This run uses the IHP SG13G2 PDK with a modified .lib file. The gates' delay, capacitance and power values were changed, so the results differ from those of the original IHP SG13G2. The other PDK files (.lef, .gds, wire RC) are unchanged.

### config.mk
export PLATFORM = ihp-sg13g2
export DESIGN_NAME = uart_rx_8n1
export DESIGN_NICKNAME = d
export VERILOG_FILES = /design/src/rtl/uart_pkg.sv /design/src/rtl/uart_sync.sv /design/src/rtl/uart_rx_8n1.sv
export SDC_FILE = /design/constraint.sdc
export NUM_CORES = 1
export LEC_CHECK = 0
export BUFFER_PORTS_ARGS = -buffer_cell sg13g2_buf_2
export CAP_MARGIN = 20
export CORE_MARGIN = 20
export CORE_UTILIZATION = 50
export CTS_CLUSTER_DIAMETER = 40
export CTS_CLUSTER_SIZE = 4
export DETAILED_ROUTE_END_ITERATION = 10
export LIB_FILES = /design/modified/sg13g2_stdcell_typ_1p20V_25C.lib
export PLACE_DENSITY = 0.75
export SYNTH_ARGS = -nofsm -noshare
export SYNTH_HDL_FRONTEND = slang
export SYNTH_SLANG_ARGS = --single-unit
### constraint.sdc
create_clock -name clk -period 1.05 [get_ports clk]
set_input_delay 0.2625 -clock clk [delete_from_list [all_inputs] [get_ports clk]]
set_output_delay 0.2625 -clock clk [all_outputs]
set_load 0.01 [all_outputs]
### src/rtl/uart_pkg.sv
// Shared UART constants: receiver state encoding, data width and default oversample ratio.
package uart_pkg;

  typedef enum logic [1:0] {
    IDLE  = 2'b00,
    START = 2'b01,
    DATA  = 2'b10,
    STOP  = 2'b11
  } rx_state_e;

  localparam int UART_DATA_BITS = 8;
  // Also used by the tx baud generator so both ends agree on the tick rate.
  localparam int UART_OVERSAMPLE = 16;

endpackage

### src/rtl/uart_sync.sv
// N-stage synchronizer for an asynchronous level input; flops reset to 1 (idle line level).
module uart_sync #(
  parameter int STAGES = 2
) (
  input  logic clk,
  input  logic rst_n,
  input  logic d,
  output logic q
);

  logic [STAGES-1:0] ff;

  always_ff @(posedge clk or negedge rst_n) begin
    if (!rst_n) begin
      ff <= '1;
    end else begin
      ff <= {ff[STAGES-2:0], d};
    end
  end

  assign q = ff[STAGES-1];

endmodule

### src/rtl/uart_rx_8n1.sv
// 8N1 UART receiver driven by an external oversample tick.
// Build option UART_RX_MAJORITY_EN: 2-of-3 majority vote over the ticks ending at each sample point.
module uart_rx_8n1
  import uart_pkg::*;
#(
  parameter int OVERSAMPLE  = UART_OVERSAMPLE,
  parameter int SYNC_STAGES = 2
) (
  input  logic                      clk,
  input  logic                      rst_n,
  input  logic                      os_tick,
  input  logic                      rx,
  output logic [UART_DATA_BITS-1:0] rxbyte,
  output logic                      rx_valid,
  output logic                      frame_err,
  output logic                      busy
);

  localparam int CW = $clog2(OVERSAMPLE);
  localparam logic [CW-1:0] HALF_P = CW'(OVERSAMPLE / 2 - 1);
  localparam logic [CW-1:0] FULL_P = CW'(OVERSAMPLE - 1);
  localparam logic [2:0]    LAST_BIT = 3'(UART_DATA_BITS - 1);

  logic rx_s;

  uart_sync #(.STAGES(SYNC_STAGES)) u_sync (
    .clk   (clk),
    .rst_n (rst_n),
    .d     (rx),
    .q     (rx_s)
  );

  rx_state_e                 state, state_n;
  logic [CW-1:0]             tick_cnt, tick_n;
  logic [2:0]                bit_idx, bit_n;
  logic [UART_DATA_BITS-1:0] shift, shift_n;
  logic [UART_DATA_BITS-1:0] rxbyte_n;
  logic                      valid_n, ferr_n;
  logic                      armed, armed_n;
  logic                      sample;

`ifdef UART_RX_MAJORITY_EN
  // rx_s seen on the two previous os_ticks; with the current value this
  // forms the P-2, P-1, P window at any sample point.
  logic [1:0] hist;

  always_ff @(posedge clk or negedge rst_n) begin
    if (!rst_n) begin
      hist <= 2'b11;
    end else if (os_tick) begin
      hist <= {hist[0], rx_s};
    end
  end

  assign sample = (hist[1] & hist[0]) | (hist[1] & rx_s) | (hist[0] & rx_s);
`else
  assign sample = rx_s;
`endif

  always_ff @(posedge clk or negedge rst_n) begin
    if (!rst_n) begin
      state     <= IDLE;
      tick_cnt  <= '0;
      bit_idx   <= '0;
      shift     <= '0;
      rxbyte    <= '0;
      rx_valid  <= 1'b0;
      frame_err <= 1'b0;
      armed     <= 1'b1;
    end else begin
      state     <= state_n;
      tick_cnt  <= tick_n;
      bit_idx   <= bit_n;
      shift     <= shift_n;
      rxbyte    <= rxbyte_n;
      rx_valid  <= valid_n;
      frame_err <= ferr_n;
      armed     <= armed_n;
    end
  end

  always_comb begin
    state_n  = state;
    tick_n   = tick_cnt;
    bit_n    = bit_idx;
    shift_n  = shift;
    rxbyte_n = rxbyte;
    valid_n  = 1'b0;
    ferr_n   = 1'b0;
    armed_n  = armed;
    case (state)
      IDLE: begin
        // A tick arriving with the falling edge is deliberately not counted.
        if (rx_s) begin
          armed_n = 1'b1;
        end else if (armed) begin
          state_n = START;
          tick_n  = '0;
        end
      end
      START: begin
        if (os_tick) begin
          if (tick_cnt == HALF_P) begin
            tick_n = '0;
            if (!sample) begin
              state_n = DATA;
              bit_n   = '0;
            end else begin
              state_n = IDLE;
            end
          end else begin
            tick_n = tick_cnt + CW'(1);
          end
        end
      end
      DATA: begin
        if (os_tick) begin
          if (tick_cnt == FULL_P) begin
            shift_n = {sample, shift[UART_DATA_BITS-1:1]};
            tick_n  = '0;
            if (bit_idx == LAST_BIT) begin
              state_n = STOP;
            end else begin
              bit_n = bit_idx + 3'd1;
            end
          end else begin
            tick_n = tick_cnt + CW'(1);
          end
        end
      end
      STOP: begin
        if (os_tick) begin
          if (tick_cnt == FULL_P) begin
            // Leaving at mid stop bit leaves half a bit to catch the next start edge.
            if (sample) begin
              rxbyte_n = shift;
              valid_n  = 1'b1;
            end else begin
              ferr_n  = 1'b1;
              armed_n = 1'b0;
            end
            state_n = IDLE;
            tick_n  = '0;
          end else begin
            tick_n = tick_cnt + CW'(1);
          end
        end
      end
      default: state_n = IDLE;
    endcase
  end

  assign busy = (state != IDLE);

endmodule

### ihp-sg13g2_excerpts/config.mk
# Excerpt of ihp-sg13g2/config.mk
# The design's config.mk overrides what is set with ?=.
export DONT_USE_CELLS += \
sg13g2_lgcp_1 \
sg13g2_sighold \
sg13g2_slgcp_1 \
sg13g2_dfrbp_2
export IO_PLACER_V ?= Metal2
export IO_PLACER_H ?= Metal3
export CORE_MARGIN ?= 17.5
export PLACE_DENSITY ?= 0.65
export MIN_ROUTING_LAYER    ?= Metal2
export MAX_ROUTING_LAYER    ?= Metal5
### ihp-sg13g2_excerpts/tech.lef
# Excerpt of ihp-sg13g2/lef/sg13g2_tech.lef
LAYER Metal2
  TYPE ROUTING ;
  DIRECTION VERTICAL ;
  PITCH 0.48 ;
  WIDTH 0.20 ;
END Metal2
LAYER Metal3
  TYPE ROUTING ;
  DIRECTION HORIZONTAL ;
  PITCH 0.42 ;
  WIDTH 0.20 ;
END Metal3
LAYER Metal4
  TYPE ROUTING ;
  DIRECTION VERTICAL ;
  PITCH 0.48 ;
  WIDTH 0.20 ;
END Metal4
LAYER Metal5
  TYPE ROUTING ;
  DIRECTION HORIZONTAL ;
  PITCH 0.42 ;
  WIDTH 0.20 ;
END Metal5
# Excerpt of ihp-sg13g2/lef/sg13g2_stdcell.lef
SITE CoreSite
  CLASS CORE ;
  SIZE 0.48 BY 3.78 ;
END CoreSite
### ihp-sg13g2_excerpts/setRC.tcl
# Excerpt of ihp-sg13g2/setRC.tcl
# Resistance in kohm and capacitance in pF, per um of wire. Final timing uses extracted values instead.
set_layer_rc -layer Metal2 -resistance 2.53519E-03 -capacitance 1.69121E-04
set_layer_rc -layer Metal3 -resistance 1.54329E-03 -capacitance 1.82832E-04
set_layer_rc -layer Metal4 -resistance 6.31424E-04 -capacitance 1.66454E-04
set_layer_rc -layer Metal5 -resistance 6.84051E-04 -capacitance 8.57431E-05
set_wire_rc -signal -resistance 2.07259E-03 -capacitance 1.73072E-04
set_wire_rc -clock -resistance 2.48603E-03 -capacitance 1.44812E-04
### ihp-sg13g2_excerpts/modified/cells.lib
/* modified .lib (not the original values) */
/* Excerpt of the modified library that the flow read. Cells: for some kinds of gate, the type with
   the most instances after synthesis (run 1). Some cells of the worst setup path after layout (run
   1) are included. Some of that path's arcs have their delay table, with only the index points near
   the path's slews and loads. The other tables are samples, cut to their first index points. Other
   cells, attributes and tables are omitted. */
/* /design/modified/sg13g2_stdcell_typ_1p20V_25C.lib (modified) */
library (sg13g2_stdcell_typ_1p20V_25C) {
  delay_model : table_lookup;
  capacitive_load_unit (1,pf);
  leakage_power_unit : "1pW";
  time_unit : "1ns";
  voltage_unit : "1V";
  nom_voltage : 1.2;
  power_lut_template (POWER_7x7ds1) {
    variable_1 : input_transition_time;
    variable_2 : total_output_net_capacitance;
  }
  lu_table_template (TIMING_DELAY_7x7ds1) {
    variable_1 : input_net_transition;
    variable_2 : total_output_net_capacitance;
  }
  power_lut_template (passive_POWER_7x1ds1) {
    variable_1 : input_transition_time;
  }
  cell (sg13g2_a21oi_1) {
    area : 9.072;
    cell_leakage_power : 168.281;
    pin (Y) {
      direction : "output";
      function : "!((A1*A2)+B1)";
      timing () {
        related_pin : "A1";
        timing_sense : negative_unate;
        timing_type : combinational;
        cell_rise (TIMING_DELAY_7x7ds1) {
          index_1 ("0.0186, 0.0966, 0.174");
          index_2 ("0.001, 0.0234");
          values ( \
            "0.0300225, 0.11437", \
            "0.0464946, 0.135144", \
            "0.0555114, 0.152609" \
          );
        }
      }
    }
    pin (A1) {
      direction : "input";
      capacitance : 0.00277281;
    }
    pin (A2) {
      direction : "input";
      capacitance : 0.00280553;
    }
    pin (B1) {
      direction : "input";
      capacitance : 0.00264803;
    }
  }
  cell (sg13g2_and4_1) {
    area : 14.5152;
    cell_leakage_power : 130.642;
    pin (X) {
      direction : "output";
      function : "(A*B*C*D)";
      timing () {
        related_pin : "A";
        timing_sense : positive_unate;
        timing_type : combinational;
        cell_rise (TIMING_DELAY_7x7ds1) {
          index_1 ("0.0186, 0.0966");
          index_2 ("0.001, 0.0234");
          values ( \
            "0.10468, 0.180918", \
            "0.132351, 0.20922" \
          );
        }
      }
    }
    pin (A) {
      direction : "input";
      capacitance : 0.00170623;
    }
    pin (B) {
      direction : "input";
      capacitance : 0.00179697;
    }
    pin (C) {
      direction : "input";
      capacitance : 0.00179366;
    }
    pin (D) {
      direction : "input";
      capacitance : 0.00179939;
    }
  }
  cell (sg13g2_buf_1) {
    area : 7.2576;
    cell_leakage_power : 114.73;
    pin (X) {
      direction : "output";
      function : "A";
      timing () {
        related_pin : "A";
        timing_sense : positive_unate;
        timing_type : combinational;
        cell_fall (TIMING_DELAY_7x7ds1) {
          index_1 ("0.0186, 0.0966, 0.174");
          index_2 ("0.001, 0.0234");
          values ( \
            "0.0400507, 0.0819972", \
            "0.0649658, 0.108023", \
            "0.08012, 0.124233" \
          );
        }
      }
    }
    pin (A) {
      direction : "input";
      capacitance : 0.00194652;
    }
  }
  cell (sg13g2_buf_2) {
    area : 9.072;
    pin (X) {
      direction : "output";
      function : "A";
      timing () {
        related_pin : "A";
        timing_sense : positive_unate;
        timing_type : combinational;
        cell_fall (TIMING_DELAY_7x7ds1) {
          index_1 ("0.0186, 0.0966, 0.174");
          index_2 ("0.001, 0.0468");
          values ( \
            "0.0463963, 0.0931517", \
            "0.0739698, 0.121713", \
            "0.0920983, 0.141289" \
          );
        }
      }
    }
    pin (A) {
      direction : "input";
      capacitance : 0.00225256;
    }
  }
  cell (sg13g2_dfrbpq_1) {
    area : 48.9888;
    cell_leakage_power : 689.197;
    pin (Q) {
      direction : "output";
      function : "IQ";
      timing () {
        related_pin : "CLK";
        timing_sense : non_unate;
        timing_type : rising_edge;
        cell_fall (TIMING_DELAY_7x7ds1) {
          index_1 ("0.0186, 0.0966");
          index_2 ("0.001, 0.0234");
          values ( \
            "0.168171, 0.227939", \
            "0.209164, 0.26907" \
          );
        }
      }
    }
    pin (CLK) {
      direction : "input";
      capacitance : 0.00274198;
      internal_power () {
        rise_power (passive_POWER_7x1ds1) {
          index_1 ("0.0186, 0.0966");
          values ( \
            "0.01889, 0.0182295" \
          );
        }
      }
    }
    pin (D) {
      direction : "input";
      capacitance : 0.00140542;
    }
    pin (RESET_B) {
      direction : "input";
      capacitance : 0.00503579;
    }
    ff (IQ,IQN) {
      clear : "RESET_B'";
      clocked_on : "CLK";
      next_state : "D";
    }
  }
  cell (sg13g2_inv_1) {
    area : 5.4432;
    cell_leakage_power : 71.8236;
    pin (Y) {
      direction : "output";
      function : "!(A)";
      timing () {
        related_pin : "A";
        timing_sense : negative_unate;
        timing_type : combinational;
        cell_fall (TIMING_DELAY_7x7ds1) {
          index_1 ("0.0966, 0.174, 0.3294");
          index_2 ("0.001, 0.0234");
          values ( \
            "0.0261916, 0.077781", \
            "0.0332685, 0.100251", \
            "0.0422189, 0.133874" \
          );
        }
      }
    }
    pin (A) {
      direction : "input";
      capacitance : 0.00226529;
    }
  }
  cell (sg13g2_mux2_1) {
    area : 18.144;
    cell_leakage_power : 206.925;
    pin (X) {
      direction : "output";
      function : "(!S*A0)+(S*A1)";
      timing () {
        related_pin : "A0";
        timing_sense : positive_unate;
        timing_type : combinational;
        cell_rise (TIMING_DELAY_7x7ds1) {
          index_1 ("0.0186, 0.0966, 0.174");
          index_2 ("0.001, 0.0234, 0.039");
          values ( \
            "0.0466575, 0.0883638, 0.114579", \
            "0.0676308, 0.109534, 0.135806", \
            "0.081903, 0.124333, 0.15069" \
          );
        }
      }
      internal_power () {
        related_pin : "S";
        rise_power (POWER_7x7ds1) {
          index_1 ("0.0186, 0.0966");
          index_2 ("0.001, 0.0234, 0.039");
          values ( \
            "0.0103475, 0.0107814, 0.0108128", \
            "0.0102434, 0.0106553, 0.0107218" \
          );
        }
      }
    }
    pin (A0) {
      direction : "input";
      capacitance : 0.00211322;
    }
    pin (A1) {
      direction : "input";
      capacitance : 0.0021923;
    }
    pin (S) {
      direction : "input";
      capacitance : 0.00383824;
    }
  }
  cell (sg13g2_nand3_1) {
    area : 9.072;
    cell_leakage_power : 73.2352;
    pin (Y) {
      direction : "output";
      function : "!(A*B*C)";
      timing () {
        related_pin : "A";
        timing_sense : negative_unate;
        timing_type : combinational;
        cell_rise (TIMING_DELAY_7x7ds1) {
          index_1 ("0.0186, 0.0966, 0.174");
          index_2 ("0.001, 0.0234");
          values ( \
            "0.0169083, 0.0589956", \
            "0.0325342, 0.0873629", \
            "0.040288, 0.109905" \
          );
        }
      }
    }
    pin (A) {
      direction : "input";
      capacitance : 0.00241901;
    }
    pin (B) {
      direction : "input";
      capacitance : 0.00252797;
    }
    pin (C) {
      direction : "input";
      capacitance : 0.0025025;
    }
  }
  cell (sg13g2_nor2_1) {
    area : 7.2576;
    cell_leakage_power : 76.2896;
    pin (Y) {
      direction : "output";
      function : "!(A+B)";
      timing () {
        related_pin : "A";
        timing_sense : negative_unate;
        timing_type : combinational;
        cell_rise (TIMING_DELAY_7x7ds1) {
          index_1 ("0.0186, 0.0966");
          index_2 ("0.001, 0.0234, 0.039");
          values ( \
            "0.0302025, 0.1245, 0.189141", \
            "0.0472396, 0.146909, 0.211767" \
          );
        }
      }
    }
    pin (A) {
      direction : "input";
      capacitance : 0.00285824;
    }
    pin (B) {
      direction : "input";
      capacitance : 0.00274392;
    }
  }
  cell (sg13g2_o21ai_1) {
    area : 9.072;
    cell_leakage_power : 125.374;
    pin (Y) {
      direction : "output";
      function : "!((A1+A2)*B1)";
      timing () {
        related_pin : "A1";
        timing_sense : negative_unate;
        timing_type : combinational;
        cell_rise (TIMING_DELAY_7x7ds1) {
          index_1 ("0.0186, 0.0966");
          index_2 ("0.001, 0.0234, 0.039");
          values ( \
            "0.0427786, 0.143121, 0.21183", \
            "0.0610229, 0.16386, 0.23275" \
          );
        }
      }
      internal_power () {
        related_pin : "B1";
        rise_power (POWER_7x7ds1) {
          index_1 ("0.0186, 0.0966");
          index_2 ("0.001, 0.0234, 0.039");
          values ( \
            "0.0027273, 0.00355435, 0.00354208", \
            "0.00248032, 0.00317425, 0.00323701" \
          );
        }
      }
    }
    pin (A1) {
      direction : "input";
      capacitance : 0.00262981;
    }
    pin (A2) {
      direction : "input";
      capacitance : 0.00260567;
    }
    pin (B1) {
      direction : "input";
      capacitance : 0.00250351;
    }
  }
  cell (sg13g2_or3_1) {
    area : 12.7008;
    cell_leakage_power : 101.196;
    pin (X) {
      direction : "output";
      function : "(A+B+C)";
      timing () {
        related_pin : "A";
        timing_sense : positive_unate;
        timing_type : combinational;
        cell_rise (TIMING_DELAY_7x7ds1) {
          index_1 ("0.0186, 0.0966");
          index_2 ("0.001, 0.0234");
          values ( \
            "0.0387338, 0.0793182", \
            "0.0632652, 0.104086" \
          );
        }
      }
    }
    pin (A) {
      direction : "input";
      capacitance : 0.00199756;
    }
    pin (B) {
      direction : "input";
      capacitance : 0.00194628;
    }
    pin (C) {
      direction : "input";
      capacitance : 0.00185037;
    }
  }
  cell (sg13g2_xnor2_1) {
    area : 14.5152;
    cell_leakage_power : 163.604;
    pin (Y) {
      direction : "output";
      function : "!(A^B)";
      timing () {
        related_pin : "A";
        timing_sense : non_unate;
        timing_type : combinational;
        cell_rise (TIMING_DELAY_7x7ds1) {
          index_1 ("0.0186, 0.0966");
          index_2 ("0.001, 0.0234");
          values ( \
            "0.0456927, 0.156589", \
            "0.0688278, 0.18361" \
          );
        }
      }
    }
    pin (A) {
      direction : "input";
      capacitance : 0.00562179;
    }
    pin (B) {
      direction : "input";
      capacitance : 0.00508831;
    }
  }
}
(results with the modified .lib)
Cells and area after synthesis (run 1), for the excerpt's cell types
- cells by type (cell type ; count ; area of all instances (um^2)):
    dfrbpq_1 ; 30 ; 1469.7
    mux2_1 ; 17 ; 308.4
    o21ai_1 ; 13 ; 117.9
    inv_1 ; 9 ; 49.0
    nor2_1 ; 8 ; 58.1
    nand3_1 ; 7 ; 63.5
    a21oi_1 ; 4 ; 36.3
    buf_1 ; 3 ; 21.8
    and4_1 ; 1 ; 14.5
    xnor2_1 ; 1 ; 14.5
    or3_1 ; 1 ; 12.7
    types not in the excerpt (13) ; 29 ; 328.4
    total ; 123 ; 2494.8

Cell delays on the worst setup path of the routed design (run 1)
With extracted wires. A load is pins plus wire; the timer also models wire resistance, so a delay can differ from the table's value at that load.
- path kind: register to output
- launch clock arrival: 0.1509 ns
- arc by arc (cell type ; pins ; edge in and out ; input wire delay (ns) ; input transition (ns) ; fanout ; load (pF) ; cell delay (ns)):
    dfrbpq_1 ; CLK->Q ; rise->fall ; 0.0000 ; 0.0257 ; 5 ; 0.0167 ; 0.2138
    buf_1 ; A->X ; fall->fall ; 0.0002 ; 0.0646 ; 5 ; 0.0178 ; 0.0866
    nor2_1 ; A->Y ; fall->rise ; 0.0001 ; 0.0485 ; 5 ; 0.0153 ; 0.0984
    inv_1 ; A->Y ; rise->fall ; 0.0000 ; 0.1083 ; 4 ; 0.0160 ; 0.0631
    buf_2 ; A->X ; fall->fall ; 0.0002 ; 0.0486 ; 1 ; 0.0126 ; 0.0689
- arrival time: 0.6824 ns
- required time: 0.7875 ns
- setup slack: 0.1051 ns

(results with the modified .lib)
==> impl_metrics.py, run 1 <==
metrics = {
    "critical_path": {
        "crit_chain": "buf_1 -> nor2_1 -> inv_1 -> buf_2",
        "crit_family": "buffers and inverters",
        "worst_ep_required_time_ns": 0.79,
        "critical_path.max_fanout": 5,
        "crit_start": "state[1]$_DFFE_PN0P_",
        "cp.buffers_inverters": 3,
        "crit-reg2reg-launch": "tick_cnt[0]$_DFFE_PN0P_",
        "worst_path_max_delay_cell": "dfrbpq_1",
        "worst_setup_path_start_kind": "register",
        "worst_path_largest_cell_delay_ns": 0.21,
        "critPathArrivalTime_ns": 0.68,
        "critPathKind": "reg -> out",
        "end_kind": "output pin",
    },
    "final_layout": {
        "post_route_cells_drive_above_1_share_pct": 17.9,
        "antennaDiodeCount": 0,
        "area_growth_syn_to_layout_pct": 12.6,
        "final_nets": 160,
    },
    "floorplan": {
        "die_height_microns": 111,
        "floorplan.die_area_sq_um": 12200,
        "dieWidth_microns": 111,
        "std_cell_rows": 17,
        "ios": 15,
        "core_area_sq_um": 4500,
        "well_tap_count": 0,
        "initial_core_util_pct": 55.4,
    },
    "drt": {
        "drt.antenna.violating_nets": 0,
        "wirelength_metal2_mm": 1.93,
        "routed_wire_length_per_instance_microns": 23.4,
        "route.metal4.wl_microns": 69,
        "vias_per_cell": 6.25,
        "drc_errors": 0,
        "initialDrtViolationCount": 30,
        "dr.pass1.iters": 4,
        "route.metal3.wl_mm": 1.65,
        "vias": 975,
        "routed_wl_mm": 3.65,
    },
    "global_route": {
        "globalRouteTotalUtil_pct": 4.74,
        "grt_max_degree": 9,
        "first_global_vias": 1010,
        "grt_pass1_wl_mm": 6.19,
        "antenna_found_initial": 0,
        "grt_overflow": 0,
    },
    "worst_hold_path": {
        "min-delay-start": "rx",
        "hold_path_class": "in -> reg",
    },
    "power_and_ir_drop": {
        "intPower_mw": 3.97,
        "ir_worst_vdd_v": 0.0180,
        "power_mw": 4.58,
        "switching_share_pct": 13.4,
        "power_per_cell_area_nw_per_um2": 1630,
        "clockPowerShare_pct": 18.6,
        "power_leakage_nw": 133,
        "seq_power_share_pct": 69.5,
        "combPwrFrac_pct": 11.9,
        "power_switching_mw": 0.613,
    },
    "yosys": {
        "mappedNetlistNets": 127,
        "synth_top_area_share_pct": 58.9,
        "postSynthRegisterBits": 30,
        "syn_area_sq_um": 2490,
        "yosys.cell_types.count": 24,
        "ys.warnings.count": 1,
        "synth.area.top_cells": "dfrbpq_1, mux2_1, o21ai_1",
        "yosysTopAreaCell": "dfrbpq_1",
        "synth_seq_area_share_pct": 58.9,
        "synth_cells": 123,
        "synth.avg_cell_area_sq_um": 20.3,
    },
    "clock_network": {
        "cts_tree": "built",
        "htreeDepth": 3,
        "postCtsResizedCells": 0,
        "clock_tree.buffer_depth": 2,
        "cts_hold_repair.buffers": 0,
        "register_clock_pin_slew_on_the_reported_worst_setup_and_hold_paths_ns": 0.03,
        "tritoncts_num_sinks": 30,
        "clock_latency_late_sink_ns": 0.15,
        "cts_buffers": 9,
        "cts_root_buffer_type": "buf_4",
        "cts.repair_timing.setup_buffer_count": 0,
    },
    "sta": {
        "max_slew.worst_pin.slew_ns": 0.183,
        "setup_viol_count_final": 0,
        "slew_headroom_pct": 92.7,
        "unrepaired_setup_endpoints_after_global_routing": "no",
        "finalCriticalPeriod_ns": 0.945,
        "tns_ns": 0,
        "timing.final.hold_violations": 0,
        "clock_skew_ns": 0.00373,
        "timing_max_transition_violations_final": 0,
        "maxClockFrequency_mhz": 1060,
        "fanout_violations": 0,
        "final.period_utilization_pct": 90.0,
        "hold-worst-slack_ns": 0.196,
    },
    "placement": {
        "detailedPlacementHpwl_mm": 2.73,
        "buffer_ports.inserted": 14,
        "gp_congestion": 0.470,
    },
    "outcome": {
        "run_status": "completed",
    },
    "job": {
        "cap_violations": 0,
    },
}
## layout make-up
type / count / area, sq um
fill: 205 / 1690
clock buffer: 11 / 160
inverter: 9 / 49.0
timing repair buffer: 27 / 223
multi-input combinational: 79 / 907
sequential: 30 / 1470
## sequential cells by signal (all words and copies together) (netlist names)
name	flops
u_sync.ff	2
bit_idx	3
shift	8
armed	1
frame_err	1
tick_cnt	4
state	2
rxbyte	8
rx_valid	1
## worst reg2reg max path, stage by stage (launching register included)
cell and delay [ns]:
dfrbpq_1 0.24, nand4_1 0.18, nor4_2 0.11, buf_1 0.13, mux2_1 0.11
## metrics by stage
stage	util (%)	cells	instance area (sq um)	setup slack [ns]
global placement	58.8	145	2650	0.0991
global route	62.4	156	2810	0.0277
detailed placement	58.8	145	2650	0.0614
finish	62.4	156	2810	0.105
floorplan	-	123	2490	0.128
CTS	62.4	156	2810	0.105
## power by group through the flow
stage	Sequential, mW	Clock [mW]	Combinational (mW)
6_report	3.18	0.850	0.544
5_1_grt	3.20	0.912	0.606
4_1_cts	3.18	0.870	0.540
2_1_floorplan	3.17	0	0.456
3_5_place_dp	3.20	0	0.536
3_3_place_gp	3.20	0	0.517
## cells in the mapped netlist
| master | count |
|---|---|
| inv_1 | 9 |
| and3_1 | 1 |
| and4_1 | 1 |
| o21ai_1 | 13 |
| buf_1 | 3 |
| nand2_1 | 5 |
| xnor2_1 | 1 |
| buf_8 | 2 |
| nor2_1 | 8 |
| nand4_1 | 4 |
| nand2b_1 | 4 |
| nor4_1 | 3 |
| or2_1 | 1 |
| nand3b_1 | 1 |
| mux2_1 | 17 |
| nor4_2 | 1 |
| dfrbpq_1 | 30 |
| nand3_1 | 7 |
| xor2_1 | 1 |
| and2_1 | 1 |
| nor3_1 | 4 |
| nor3_2 | 1 |
| or3_1 | 1 |
| a21oi_1 | 4 |
## path summary, 6_finish.rpt
kind                                          endpoint  slack, ns  depth (start not counted)
worst max register to register   rxbyte[5]$_DFFE_PN0P_       0.15                          4
worst max-delay path                              busy       0.11                          4
worst min-delay path            u_sync.ff[0]$_DFF_PN1_       0.20                          2
worst min register to register  u_sync.ff[1]$_DFF_PN1_       0.21                          0
max in group asynchronous       bit_idx[2]$_DFFE_PN0P_       0.54                          2
min in group asynchronous         shift[4]$_DFFE_PN0P_       0.30                          1
## metal layers
| metal | GRT usage (%) | share of wire [%] |
|---|---|---|
| Metal2 | 12.0 | 53 |
| Metal3 | 7.50 | 45 |
| Metal4 | 0 | 1.9 |
| Metal5 | 0 | 0 |
## placed cells by master, fill, tap and decap left out, drive strengths merged
master  synthesis  layout
and4            1       1
o21ai          13      13
or3             1       1
xor2            1       1
and2            1       1
a21oi           4       4
nand3b          1       1
and3            1       1
dfrbpq         30      30
nand2b          4       4
nor4            4       4
mux2           17      17
buf             5      38
xnor2           1       1
nor2            8       8
nand3           7       7
inv             9       9
nand4           4       4
nor3            5       5
nand2           5       5
or2             1       1
## kinds of logic after synthesis
| group | synth area share (%) |
|---|---|
| xor+xnor | 1.16 |
| simple gates | 16.7 |
| flops | 58.9 |
| compound gates | 6.18 |
| buf+inv | 4.73 |
| mux | 12.4 |
No activity file was read; power rests on OpenSTA's default activity.
==> run 2, diff against run 1 <==
--- a/config.mk
+++ b/config.mk
@@ -7,13 +7,15 @@
 export LEC_CHECK = 0
 export BUFFER_PORTS_ARGS = -buffer_cell sg13g2_buf_2
 export CAP_MARGIN = 20
+export CELL_PAD_IN_SITES_DETAIL_PLACEMENT = 0
+export CELL_PAD_IN_SITES_GLOBAL_PLACEMENT = 2
 export CORE_MARGIN = 20
-export CORE_UTILIZATION = 50
+export CORE_UTILIZATION = 40
 export CTS_CLUSTER_DIAMETER = 40
 export CTS_CLUSTER_SIZE = 4
 export DETAILED_ROUTE_END_ITERATION = 10
 export LIB_FILES = /design/modified/sg13g2_stdcell_typ_1p20V_25C.lib
-export PLACE_DENSITY = 0.75
+export PLACE_DENSITY = 0.82
 export SYNTH_ARGS = -nofsm -noshare
 export SYNTH_HDL_FRONTEND = slang
 export SYNTH_SLANG_ARGS = --single-unit
==> constraint.sdc (replaced) <==
create_clock -name clk -period 0.97 [get_ports clk]
set_input_delay 0.2425 -clock clk [delete_from_list [all_inputs] [get_ports clk]]
set_output_delay 0.2425 -clock clk [all_outputs]
set_load 0.01 [all_outputs]
(results with the modified .lib)
==> impl_metrics.py, run 2 (synthesized netlist as in run 1, its figures left out) <==
metrics = {
    "placement": {
        "placement.setup.worst_slack_ns": 0.0424,
        "numPlacedInstances": 148,
        "buffer_ports.inserted": 14,
        "gp_congestion": 0.473,
        "detailedPlacementHpwl_mm": 2.91,
    },
    "power_and_ir_drop": {
        "power_switching_mw": 0.664,
        "seq_power_share_pct": 69.5,
        "intPower_mw": 4.30,
        "power_leakage_nw": 220,
        "clockPowerShare_pct": 18.6,
        "combPwrFrac_pct": 11.9,
        "power_per_cell_area_nw_per_um2": 1750,
        "ir_worst_vdd_v": 0.00822,
        "switching_share_pct": 13.4,
        "power_mw": 4.96,
    },
    "critical_path": {
        "critPathKind": "reg -> out",
        "crit_chain": "nor2_2 -> inv_1 -> buf_2",
        "worst_path_max_delay_cell": "dfrbpq_1",
        "worst_path_largest_cell_delay_ns": 0.25,
        "worst_setup_path_start_kind": "register",
        "critPathArrivalTime_ns": 0.62,
        "worst_ep_required_time_ns": 0.73,
        "end_kind": "output pin",
        "critical_path.max_fanout": 8,
    },
    "sta": {
        "clock_skew_ns": 0.00400,
        "slew_headroom_pct": 93.6,
        "maxClockFrequency_mhz": 1160,
        "fanout_violations": 0,
        "unrepaired_setup_endpoints_after_global_routing": "no",
        "final.period_utilization_pct": 89.2,
        "max_slew.worst_pin.slew_ns": 0.160,
        "setup_slack_ns": 0.105,
        "timing.final.hold_violations": 0,
        "timing_max_transition_violations_final": 0,
        "finalCriticalPeriod_ns": 0.865,
        "setup_viol_count_final": 0,
        "hold-worst-slack_ns": 0.175,
        "tns_ns": 0,
    },
    "global_route": {
        "antenna_found_initial": 0,
        "globalRouteTotalUtil_pct": 4.27,
        "first_global_vias": 1076,
        "grt_overflow": 0,
        "grt_max_degree": 9,
        "grt_pass1_wl_mm": 6.49,
    },
    "drt": {
        "vias": 995,
        "routed_wire_length_per_instance_microns": 24.1,
        "drt.antenna.violating_nets": 0,
        "initialDrtViolationCount": 55,
        "routed_wl_mm": 3.83,
        "dr.pass1.iters": 4,
        "vias_per_cell": 6.26,
        "drc_errors": 0,
    },
    "final_layout": {
        "fill_cell_instance_count_of_the_final_layout": 340,
        "antennaDiodeCount": 0,
        "final_cells": 159,
        "mostFrequentLayoutCells": "dfrbpq_1, mux2_1, buf_2, buf_1, o21ai_1",
        "area_growth_syn_to_layout_pct": 13.6,
        "seqCellArea_sq_um": 1470,
        "final_nets": 163,
        "layout.cells.most_common": "dfrbpq_1",
        "post_route_cells_drive_above_1_share_pct": 18.2,
        "multi_input_comb_area_sq_um": 911,
        "top_regs": "rxbyte (8), shift (8), tick_cnt (4)",
    },
    "floorplan": {
        "initial_core_util_pct": 41.9,
        "ios": 15,
        "floorplan.die_area_sq_um": 14200,
        "die_height_microns": 119,
        "core_area_sq_um": 5950,
        "well_tap_count": 0,
        "dieWidth_microns": 119,
        "std_cell_rows": 20,
    },
    "clock_network": {
        "htreeDepth": 3,
        "tritoncts_num_sinks": 30,
        "cts_tree": "built",
        "cts_buffers": 9,
        "cts.repair_timing.setup_buffer_count": 0,
        "clock_tree.buffer_depth": 2,
        "cts_root_buffer_type": "buf_4",
        "cts_hold_repair.buffers": 0,
        "register_clock_pin_slew_on_the_reported_worst_setup_and_hold_paths_ns": 0.03,
        "clock_latency_late_sink_ns": 0.15,
        "postCtsResizedCells": 0,
    },
    "job": {
        "cap_violations": 0,
    },
    "worst_hold_path": {
        "hold_path_class": "in -> reg",
    },
    "outcome": {
        "run_status": "completed",
    },
}
==> run 2: power by group through the flow <==
stage          logic, mW  clock network [mW]  registers, mW
2_1_floorplan      0.494                   0           3.43
6_report           0.590               0.924           3.45
5_1_grt            0.664               0.996           3.47
3_3_place_gp       0.573                   0           3.47
4_1_cts            0.586               0.949           3.45
3_5_place_dp       0.585                   0           3.47
==> run 2: through the flow <==
stage | utilization, % | instance area [sq um]
floorplan | - | 2490
global placement | 44.9 | 2670
detailed placement | 44.9 | 2670
CTS | 47.6 | 2830
global route | 47.6 | 2830
finish | 47.6 | 2830
==> run 2: path summary, 6_finish.rpt <==
path / startpoint / end / slack [ns] / cells past startpoint
setup / recovery: state[0]$_DFFE_PN0P_ / busy / 0.11 / 3
min in group asynchronous: rst_n / bit_idx[0]$_DFFE_PN0P_ / 0.39 / 2
hold / removal: rx / u_sync.ff[0]$_DFF_PN1_ / 0.18 / 2
setup reg to reg: tick_cnt[0]$_DFFE_PN0P_ / rxbyte[3]$_DFFE_PN0P_ / 0.13 / 4
max in group asynchronous: rst_n / rxbyte[1]$_DFFE_PN0P_ / 0.49 / 2
hold reg to reg: u_sync.ff[0]$_DFF_PN1_ / u_sync.ff[1]$_DFF_PN1_ / 0.21 / 0
==> run 2: area by class of cell <==
type                       instances  area share [%]
clock buffer                      11            5.63
inverter                           9            1.73
multi-input combinational         79            32.1
sequential                        30            51.9
timing repair buffer              30            8.64
==> run 2: layer usage <==
| layer | part of all wire [%] | routed length, microns | vias to the layer above | global-route usage, % |
|---|---|---|---|---|
| Metal1 | - | - | 527 | - |
| Metal2 | 54 | 2050 | 458 | 11.0 |
| Metal3 | 46 | 1740 | 10 | 6.65 |
| Metal4 | 0.89 | 34 | 0 | 0 |
| Metal5 | 0 | 0 | - | 0 |
==> run 2: worst max-delay path: cells and delay by family (launching register included) <==
family        cells  cell delay (ns)
buf+inv           2             0.13
simple gates      1             0.09
flops             1             0.25
